File: config.mk
export PLATFORM = asap7
export DESIGN_NAME = serial_operand_sequencer_flat
export DESIGN_NICKNAME = d
export VERILOG_FILES = /design/src/rtl/serial_operand_sequencer_if.sv /design/src/rtl/serial_operand_sequencer.sv /design/src/flat_wrapper.sv
export SDC_FILE = /design/constraint.sdc
export NUM_CORES = 1
export LEC_CHECK = 0
export BUFFER_PORTS_ARGS = -buffer_cell BUFx4_ASAP7_75t_R
export CAP_MARGIN = 30
export CORE_MARGIN = 1
export CORE_UTILIZATION = 55
export CORNER = BC
export DETAILED_ROUTE_END_ITERATION = 12
export GPL_TIMING_DRIVEN = 0
export PLACE_DENSITY = 0.86
export SYNTH_ARGS = -nofsm -noshare
export SYNTH_HDL_FRONTEND = slang
export SYNTH_SLANG_ARGS = --single-unit
File: constraint.sdc
# times in ps, capacitances in fF
create_clock -name clk -period 190 [get_ports clk]
set_input_delay 9.5 -clock clk [delete_from_list [all_inputs] [get_ports clk]]
set_output_delay 9.5 -clock clk [all_outputs]
set_load 1 [all_outputs]
File: src/rtl/serial_operand_sequencer_if.sv
// Handshake and data bundle between the controller, the bit-serial ALU and the
// serial operand sequencer.
interface serial_operand_sequencer_if #(
    parameter int WIDTH = 16
);
    logic             start;
    logic [2:0]       op_in;
    logic [WIDTH-1:0] opa;
    logic [WIDTH-1:0] opb;
    logic             alu_out;
    logic             ina;
    logic             inb;
    logic [2:0]       op;
    logic             alu_first;
    logic             busy;
    logic             done;
    logic [WIDTH-1:0] result;

    modport master (
        output start, op_in, opa, opb, alu_out,
        input  ina, inb, op, alu_first, busy, done, result
    );

    modport slave (
        input  start, op_in, opa, opb, alu_out,
        output ina, inb, op, alu_first, busy, done, result
    );
endinterface

File: src/rtl/serial_operand_sequencer.sv
// Bit-serial front/back end: feeds operand bit pairs LSB first to the serial ALU
// and reassembles its serial result into a parallel word.
//
//   state | meaning
//   IDLE  | waiting for start; result and op hold
//   SHIFT | presenting bit pair idx, sampling alu_out at the end of the cycle
//   DONE  | one-cycle done pulse, result final
module serial_operand_sequencer #(
    parameter int WIDTH = 16,
    parameter int CNT_W = 4
) (
    input logic                      clk,
    input logic                      rst,
    serial_operand_sequencer_if.slave bus
);
    typedef enum logic [1:0] {IDLE, SHIFT, DONE} state_t;

    localparam logic [CNT_W-1:0] LAST_IDX = CNT_W'(WIDTH - 1);

    state_t           state, state_nxt;
    logic [CNT_W-1:0] idx, idx_nxt;
    logic [WIDTH-1:0] sa, sa_nxt;
    logic [WIDTH-1:0] sb, sb_nxt;
    logic [WIDTH-1:0] res, res_nxt;
    logic [2:0]       op_q, op_nxt;
    logic             ina_q, ina_nxt;
    logic             inb_q, inb_nxt;
    logic             first_q, first_nxt;
    logic             busy_q, busy_nxt;
    logic             done_q, done_nxt;

    always_ff @(posedge clk) begin
        if (rst) begin
            state   <= IDLE;
            idx     <= '0;
            sa      <= '0;
            sb      <= '0;
            res     <= '0;
            op_q    <= '0;
            ina_q   <= 1'b0;
            inb_q   <= 1'b0;
            first_q <= 1'b0;
            busy_q  <= 1'b0;
            done_q  <= 1'b0;
        end else begin
            state   <= state_nxt;
            idx     <= idx_nxt;
            sa      <= sa_nxt;
            sb      <= sb_nxt;
            res     <= res_nxt;
            op_q    <= op_nxt;
            ina_q   <= ina_nxt;
            inb_q   <= inb_nxt;
            first_q <= first_nxt;
            busy_q  <= busy_nxt;
            done_q  <= done_nxt;
        end
    end

    always_comb begin
        state_nxt = state;
        idx_nxt   = idx;
        sa_nxt    = sa;
        sb_nxt    = sb;
        res_nxt   = res;
        op_nxt    = op_q;
        ina_nxt   = 1'b0;
        inb_nxt   = 1'b0;
        first_nxt = 1'b0;

        case (state)
            IDLE: begin
                if (bus.start) begin
                    // Bit 0 goes out on the accepting edge; the shift regs keep the rest.
                    sa_nxt    = bus.opa >> 1;
                    sb_nxt    = bus.opb >> 1;
                    op_nxt    = bus.op_in;
                    idx_nxt   = '0;
                    ina_nxt   = bus.opa[0];
                    inb_nxt   = bus.opb[0];
                    first_nxt = 1'b1;
                    state_nxt = SHIFT;
                end
            end
            SHIFT: begin
                res_nxt = {bus.alu_out, res[WIDTH-1:1]};
                if (idx == LAST_IDX) begin
                    state_nxt = DONE;
                end else begin
                    idx_nxt = idx + CNT_W'(1);
                    ina_nxt = sa[0];
                    inb_nxt = sb[0];
                    sa_nxt  = sa >> 1;
                    sb_nxt  = sb >> 1;
                end
            end
            DONE: begin
                state_nxt = IDLE;
            end
            default: begin
                state_nxt = IDLE;
            end
        endcase

        busy_nxt = (state_nxt != IDLE);
        done_nxt = (state_nxt == DONE);
    end

    assign bus.ina       = ina_q;
    assign bus.inb       = inb_q;
    assign bus.op        = op_q;
    assign bus.alu_first = first_q;
    assign bus.busy      = busy_q;
    assign bus.done      = done_q;
    assign bus.result    = res;

endmodule

File: src/flat_wrapper.sv
// flat-port wrapper written by rule: the top's interface ports become plain ports
module serial_operand_sequencer_flat 
#(
    parameter int WIDTH = 16,
    parameter int CNT_W = 4
)
  (clk, rst, bus_start, bus_op_in, bus_opa, bus_opb, bus_alu_out, bus_ina, bus_inb, bus_op, bus_alu_first, bus_busy, bus_done, bus_result);
  serial_operand_sequencer_if #(.WIDTH(WIDTH)) bus_i ();
  input logic clk;
  input logic rst;
  input wire logic [$bits(bus_i.start)-1:0] bus_start;
  input wire logic [$bits(bus_i.op_in)-1:0] bus_op_in;
  input wire logic [$bits(bus_i.opa)-1:0] bus_opa;
  input wire logic [$bits(bus_i.opb)-1:0] bus_opb;
  input wire logic [$bits(bus_i.alu_out)-1:0] bus_alu_out;
  output wire logic [$bits(bus_i.ina)-1:0] bus_ina;
  output wire logic [$bits(bus_i.inb)-1:0] bus_inb;
  output wire logic [$bits(bus_i.op)-1:0] bus_op;
  output wire logic [$bits(bus_i.alu_first)-1:0] bus_alu_first;
  output wire logic [$bits(bus_i.busy)-1:0] bus_busy;
  output wire logic [$bits(bus_i.done)-1:0] bus_done;
  output wire logic [$bits(bus_i.result)-1:0] bus_result;
  assign bus_i.start = bus_start;
  assign bus_i.op_in = bus_op_in;
  assign bus_i.opa = bus_opa;
  assign bus_i.opb = bus_opb;
  assign bus_i.alu_out = bus_alu_out;
  assign bus_ina = bus_i.ina;
  assign bus_inb = bus_i.inb;
  assign bus_op = bus_i.op;
  assign bus_alu_first = bus_i.alu_first;
  assign bus_busy = bus_i.busy;
  assign bus_done = bus_i.done;
  assign bus_result = bus_i.result;
  serial_operand_sequencer #(.WIDTH(WIDTH), .CNT_W(CNT_W)) u_core (.clk(clk), .rst(rst), .bus(bus_i));
endmodule
==> results_dict.tcl, run 1 <==
set metrics [dict create \
    status "finished clean" \
    rows 31 \
    layout_min_cycle_time_ps 186 \
    port_buffers 61 \
    io-pin-count 63 \
    grtUsageTotal_pct 9.61 \
    num-fill-cells 314 \
    switching_share_pct 24.8 \
    dr_wl_m3_um 414 \
    finalHoldViolations 0 \
    yosys-top-cells-area "DFFHQNx1 (43%), OA211x2 (14%), AOI211x1 (12%)" \
    whs_ps 2.86 \
    cpMaxStageDelayCell "DFFHQNx2" \
    clockBufferDepth 2 \
    clockPowerShare_pct 39.5 \
    dr.pass1.iters 4 \
    top_layer_used "M5" \
    ys_seq_area_share_pct 42.9 \
    cpPeakStageDelay_ps 51 \
    drtAntennaViolNets 0 \
    p_comb_share_pct 20.8 \
    routed_via_density 6.96 \
    drv_cap 0 \
    finalCritPeriodShare_pct 98.0 \
    crit_path_max_fanout 10 \
    m2Wirelength_um 296 \
    finalNonFillerCells 456 \
    grt_pass1_vias 3011 \
    rsz0062_at_grt "true" \
    num-nets-final 428 \
    crit_buf_inv 1 \
    die_x_um 10.5 \
    drt_wl_total_um 837 \
    synth_nets 315 \
    power_leakage_nw 31.0 \
    cts_tree "built" \
    clkTransAtPathRegs_ps 26 \
    path_delay_family "compound AO/OA/AOI/OAI gates" \
    cts_sinks 59 \
    drc 0 \
    hpwl_um 588 \
    cp-end-kind "register" \
    power.density_nw_per_um2 25500 \
    synth-simple-area-share_pct 6.91 \
    synthXorXnorAreaFrac_pct 0 \
    htreeDepth 3 \
    dieHeight_um 10.5 \
    synthTopCellsByCount "DFFHQNx1 (59), OA211x2 (48), INVx1 (32)" \
    sequentialPowerShare_pct 39.7 \
    grt_pass1_wl_um 1390 \
    dp_cells 399 \
    avgSynthCellArea_um2 0.145 \
    synth_compound_area_share_pct 40.7 \
    gp_congestion 0.538 \
    cts_buffers 9 \
    num_vias 3173 \
    synth_cell_type_count 25 \
    syn-instance-count 276 \
    synthArstFlopShare_pct 0 \
    root_buffer "BUFx2" \
    start_util_pct 56.5 \
    synth_comb_area_leader "compound AO/OA/AOI/OAI gates" \
    grt-ovfl-total 0 \
    synth_most_common_cell "DFFHQNx1" \
    p_sw_mw 0.340 \
    drive_gt1_share_pct 53.6 \
    synth_seq_cells 59 \
    cp_cell_sequence "OR4x2, AO31x2, BUFx2, OA211x2, AOI211x1" \
    skew_ps 3.71 \
    syn_area_um2 40.1 \
    grt_max_degree 12 \
    core_area_um2 71.0 \
    diodes 0 \
    hp-class "input port to register" \
    fmaxAchievable_mhz 5370 \
    die-area_um2 111 \
    syn2layout_area_growth_pct 34.4 \
    arrival_ps 219 \
    tightest_slew_ps 49.3 \
    setup_viol 0 \
    p_int_mw 1.03 \
    drv_slew 0 \
    ys_warn_count 1 \
    ys.flop_type "DFFHQNx1" \
    clk_latency_ps 46 \
    m4_length_um 88 \
    synth_fa_ha_area_share_pct 0 \
    relSlewSlack_pct 84.6 \
    drtIter0Drc 74 \
    required_ps 223 \
    criticalPathCategory "register to register" \
    start_kind "register" \
    yosys.area.top_type "DFFHQNx1" \
    peakVddDrop_mv 7.84 \
    wl_per_cell_um 1.84 \
    synth.top_cell.area_share_pct 42.9 \
]
## state kept, by name (all words and copies together) (netlist names)
register / flops
u_core.bus.result: 16
u_core.bus.busy: 1
u_core.bus.op: 3
u_core.bus.ina: 1
u_core.bus.inb: 1
u_core.bus.alu_first: 1
u_core.sa: 15
u_core.idx: 4
u_core.sb: 15
u_core.state: 2
## layer usage
layer | up-vias | GRT usage [%]
M1 | 1227 | -
M2 | 1692 | 20.5
M3 | 210 | 19.4
M4 | 44 | 3.47
M5 | 0 | 3.50
M6 | 0 | 0
M7 | - | 0
## final timing paths
check	start	end	slack (ps)	depth (start not counted)
max	u_core.idx[0]	u_core.sa[7]	4	5
min	rst	u_core.state[1]	3	4
max reg2reg	u_core.idx[0]	u_core.sa[7]	4	5
min reg2reg	u_core.sa[5]	u_core.sa[5]	40	1
## cells by family after synthesis
family | count (synthesis)
AOI/OAI and AO/OA | 129
DFF | 59
buffers and inverters | 59
and+or+nand+nor | 29
## metrics by stage
stage	utilization (%)	setup slack [ps]	cell area (um2)	total power, mW	setup TNS [ps]
after global placement	67.8	2.70	48.1	0.822	0
after global routing	75.9	-1.26	53.9	1.40	-3.23
final	75.9	3.79	53.9	1.37	0
after floorplan	-	14.8	40.1	0.749	0
after detailed placement	67.8	2.53	48.1	0.826	0
after CTS	75.3	1.87	53.5	1.37	0
## worst min-delay path, delay by kind of cell
| family | cells | cell delay, ps |
|---|---|---|
| buf+inv | 2 | 28 |
| simple gates | 2 | 24 |
## final cells by class
type | instances | area (um2) | share of cell area, %
multi-input cells | 158 | 19.1 | 35.5
inverters | 32 | 1.41 | 2.63
plain buffers | 27 | 2.45 | 4.55
well taps | 62 | 1.81 | 3.36
clock buffers | 14 | 2.43 | 4.52
clock inverters | 2 | 0.146 | 0.271
repair buffers | 102 | 9.29 | 17.2
flip-flops and latches | 59 | 17.2 | 32.0
## placed cells by master (no fill, tap or decap)
cell type  netlist  routed
OR4x1            1       1
NAND2x1          4       4
NOR2x2           1       1
INVx2            0       1
DFFHQNx1        59      57
OA211x2         48      48
INVx1           32      31
OR4x2            1       1
BUFx12           0       2
OR2x2            4       4
AND3x1           4       4
INVx3            0       2
OAI21x1         28      28
AO32x1           2       2
OA33x2           1       1
AO31x2           1       1
BUFx12f          2       2
BUFx2           22      63
AND2x2           3       3
AO21x1          16      16
AOI211x1        28      28
DFFHQNx2         0       2
OA21x2           2       2
NOR2x1           3       3
OR3x1            6       6
BUFx24           0       3
AOI21x1          3       3
AND3x4           1       1
AND3x2           1       1
BUFx4            0      61
BUFx3            3      12
## power groups by stage
stage / Clock, mW / Sequential, mW / Combinational, mW
after floorplan: 0 / 0.560 / 0.189
after global placement: 0 / 0.562 / 0.260
after detailed placement: 0 / 0.562 / 0.264
after CTS: 0.541 / 0.544 / 0.283
after global routing: 0.557 / 0.546 / 0.298
final: 0.541 / 0.545 / 0.286
## repair_timing
action	4_1_cts	5_1_grt
hold endpoints to repair	33	0
resized for setup	2	5
setup buffers	1	4
endpoints found under the setup margin	10	29
hold buffers	36	0
No activity file was read; power rests on OpenSTA's default activity.
==> inputs of run 2 (changes only) <==
ABC_AREA = 1   (was unset)
CORE_UTILIZATION = 57   (was 55)
PLACE_DENSITY = 0.87   (was 0.86)
REMOVE_ABC_BUFFERS = 1   (was unset)
TNS_END_PERCENT = 5   (was unset)
==> results_dict.tcl, run 2 <==
set metrics [dict create \
    layout_min_cycle_time_ps 187 \
    whs_ps 1.12 \
    cts_tree "built" \
    syn_area_um2 48.3 \
    gp_congestion 0.503 \
    seq_area_um2 17.2 \
    cts_buffers 9 \
    drv_cap 0 \
    synth_seq_cells 59 \
    syn2layout_area_growth_pct 30.0 \
    synth_cell_type_count 20 \
    tightest_slew_ps 97.3 \
    criticalPathCategory "register to register" \
    yosys.area.top_type "DFFHQNx1" \
    start_util_pct 59.1 \
    required_ps 227 \
    grtUsageTotal_pct 8.84 \
    drt_wl_total_um 845 \
    layout_setup_ws_ps 3.14 \
    root_buffer "BUFx2" \
    synthTopCellsByCount "NAND2x1 (95), INVx1 (61), DFFHQNx1 (59)" \
    wl_per_cell_um 1.47 \
    dr_wl_m3_um 426 \
    synthArstFlopShare_pct 0 \
    skew_ps 4.52 \
    finalNonFillerCells 574 \
    arrival_ps 224 \
    dr.pass1.iters 3 \
    num-fill-cells 421 \
    io-pin-count 63 \
    p_total_mw 1.38 \
    dieHeight_um 11.2 \
    synth_most_common_cell "NAND2x1" \
    m4_length_um 70 \
    ys.flop_type "DFFHQNx1" \
    fmaxAchievable_mhz 5350 \
    clkTransAtPathRegs_ps 25 \
    ys_warn_count 1 \
    clockBufferDepth 2 \
    power.density_nw_per_um2 22000 \
    multi_input_area_um2 26.9 \
    cp-end-kind "register" \
    grt_pass1_wl_um 1420 \
    largest_reg_flops 16 \
    m2Wirelength_um 320 \
    core_area_um2 81.8 \
    hpwl_um 512 \
    drtIter0Drc 61 \
    diodes 0 \
    drc 0 \
    start_kind "register" \
    grt_pass1_vias 3344 \
    layout_commonest_cell "NAND2x1" \
    setup_viol 0 \
    routed_via_density 5.74 \
    drtAntennaViolNets 0 \
    die-area_um2 126 \
    clk_latency_ps 46 \
    htreeDepth 3 \
    peakVddDrop_mv 6.39 \
    yosys-top-cells-area "DFFHQNx1 (36%), NAND2x1 (17%), OA21x2 (8.9%)" \
    finalHoldViolations 0 \
    relSlewSlack_pct 69.6 \
    syn-instance-count 387 \
    drv_slew 0 \
    dp_cells 499 \
    hp-class "input port to register" \
    grt_max_degree 36 \
    grt-ovfl-total 0 \
    status "finished clean" \
    synth.top_cell.area_share_pct 35.6 \
    drive_gt1_share_pct 48.6 \
    die_x_um 11.2 \
    num-nets-final 542 \
    finalCritPeriodShare_pct 98.3 \
    num_vias 3296 \
    rows 33 \
    tns_ps 0 \
    power_leakage_nw 42.6 \
    dp_slack_ps -120 \
    crit_path_max_fanout 13 \
    ys_seq_area_share_pct 35.6 \
    rsz0062_at_grt "true" \
    port_buffers 62 \
    final_cell_mix "NAND2x1 (95), BUFx4 (62), INVx1 (60)" \
    avgSynthCellArea_um2 0.125 \
    cts_sinks 59 \
]
## run 2: cell types whose count changed in the layout (fill, tap and decap cells not counted), sizes merged, moves of 4 or more
cell / previous run / this run
OA21: 2 / 42
BUF: 143 / 138
AND2: 3 / 29
OR2: 4 / 0
AO21: 16 / 2
AOI211: 28 / 0
INV: 34 / 63
NOR2: 4 / 38
OR3: 6 / 0
NAND2: 4 / 98
AND3: 6 / 1
OA211: 48 / 0
## run 2: final cells by class
class                      instances  area share (%)
clock buffer                      15            2.83
clock inverter                     1           0.162
inverter                          62            4.39
multi-input combinational        248            42.8
sequential                        59            27.4
tap                               66            3.06
timing repair buffer             123            19.3
## run 2: stage by stage
stage / instance area (um2) / utilization (%)
6_report: 62.8 / 76.8
4_1_cts: 62.3 / 76.2
5_1_grt: 62.8 / 76.8
3_3_place_gp: 54.5 / 66.6
2_1_floorplan: 46.2 / -
3_5_place_dp: 55.8 / 68.2
## run 2: logic make-up (layout without fill, tap and decap cells)
logic type	Yosys count	count (layout)	synth area share, %
flip-flops	59	59	35.6
AND/OR/NAND/NOR	163	167	36.1
XOR/XNOR	1	1	0.332
buffers and inverters	84	201	9.96
AO/OA/AOI/OAI	80	80	18.0
## run 2: repair_timing
action,CTS,global route
endpoints found under the setup margin,54,8
hold endpoints to repair,37,0
hold buffers,43,0
gates resized for setup,6,4
pin swaps,3,5
gates cloned,3,1
setup buffers,10,2
## run 2: power by group
part / total (mW) / switching, mW / internal, mW
Combinational: 0.425 / 0.202 / 0.223
Sequential: 0.547 / 0.0235 / 0.523
Clock: 0.408 / 0.181 / 0.227
Total: 1.38 / 0.406 / 0.973
## run 2: critical path, cell delays in order (launching register included)
cell and delay, ps:
DFFHQNx2 49, BUFx6f 17, INVx3 10, NOR2x2 10, AOI21x1 13, BUFx3 15
BUFx3 17, BUFx10 22, OAI21x1 12, NOR2x2 8
## run 2: per-layer routing
layer  vias to the layer above  share of wire (%)  global-route usage [%]
M7                           -                  0                       0
M6                           0                  0                       0
M5                           0                3.3                    3.14
M4                          28                8.3                    2.82
M3                         129                 50                    19.1
M2                        1738                 38                    17.7
M1                        1401                  -                       -
## run 2: final timing paths
kind,start,to,slack (ps),cells after the start
max,u_core.state[1],u_core.sb[6],3,9
min,bus_opa[6],u_core.sa[5],1,5
max reg2reg,u_core.state[1],u_core.sb[6],3,9
min reg2reg,u_core.sb[0],u_core.bus.inb,47,3
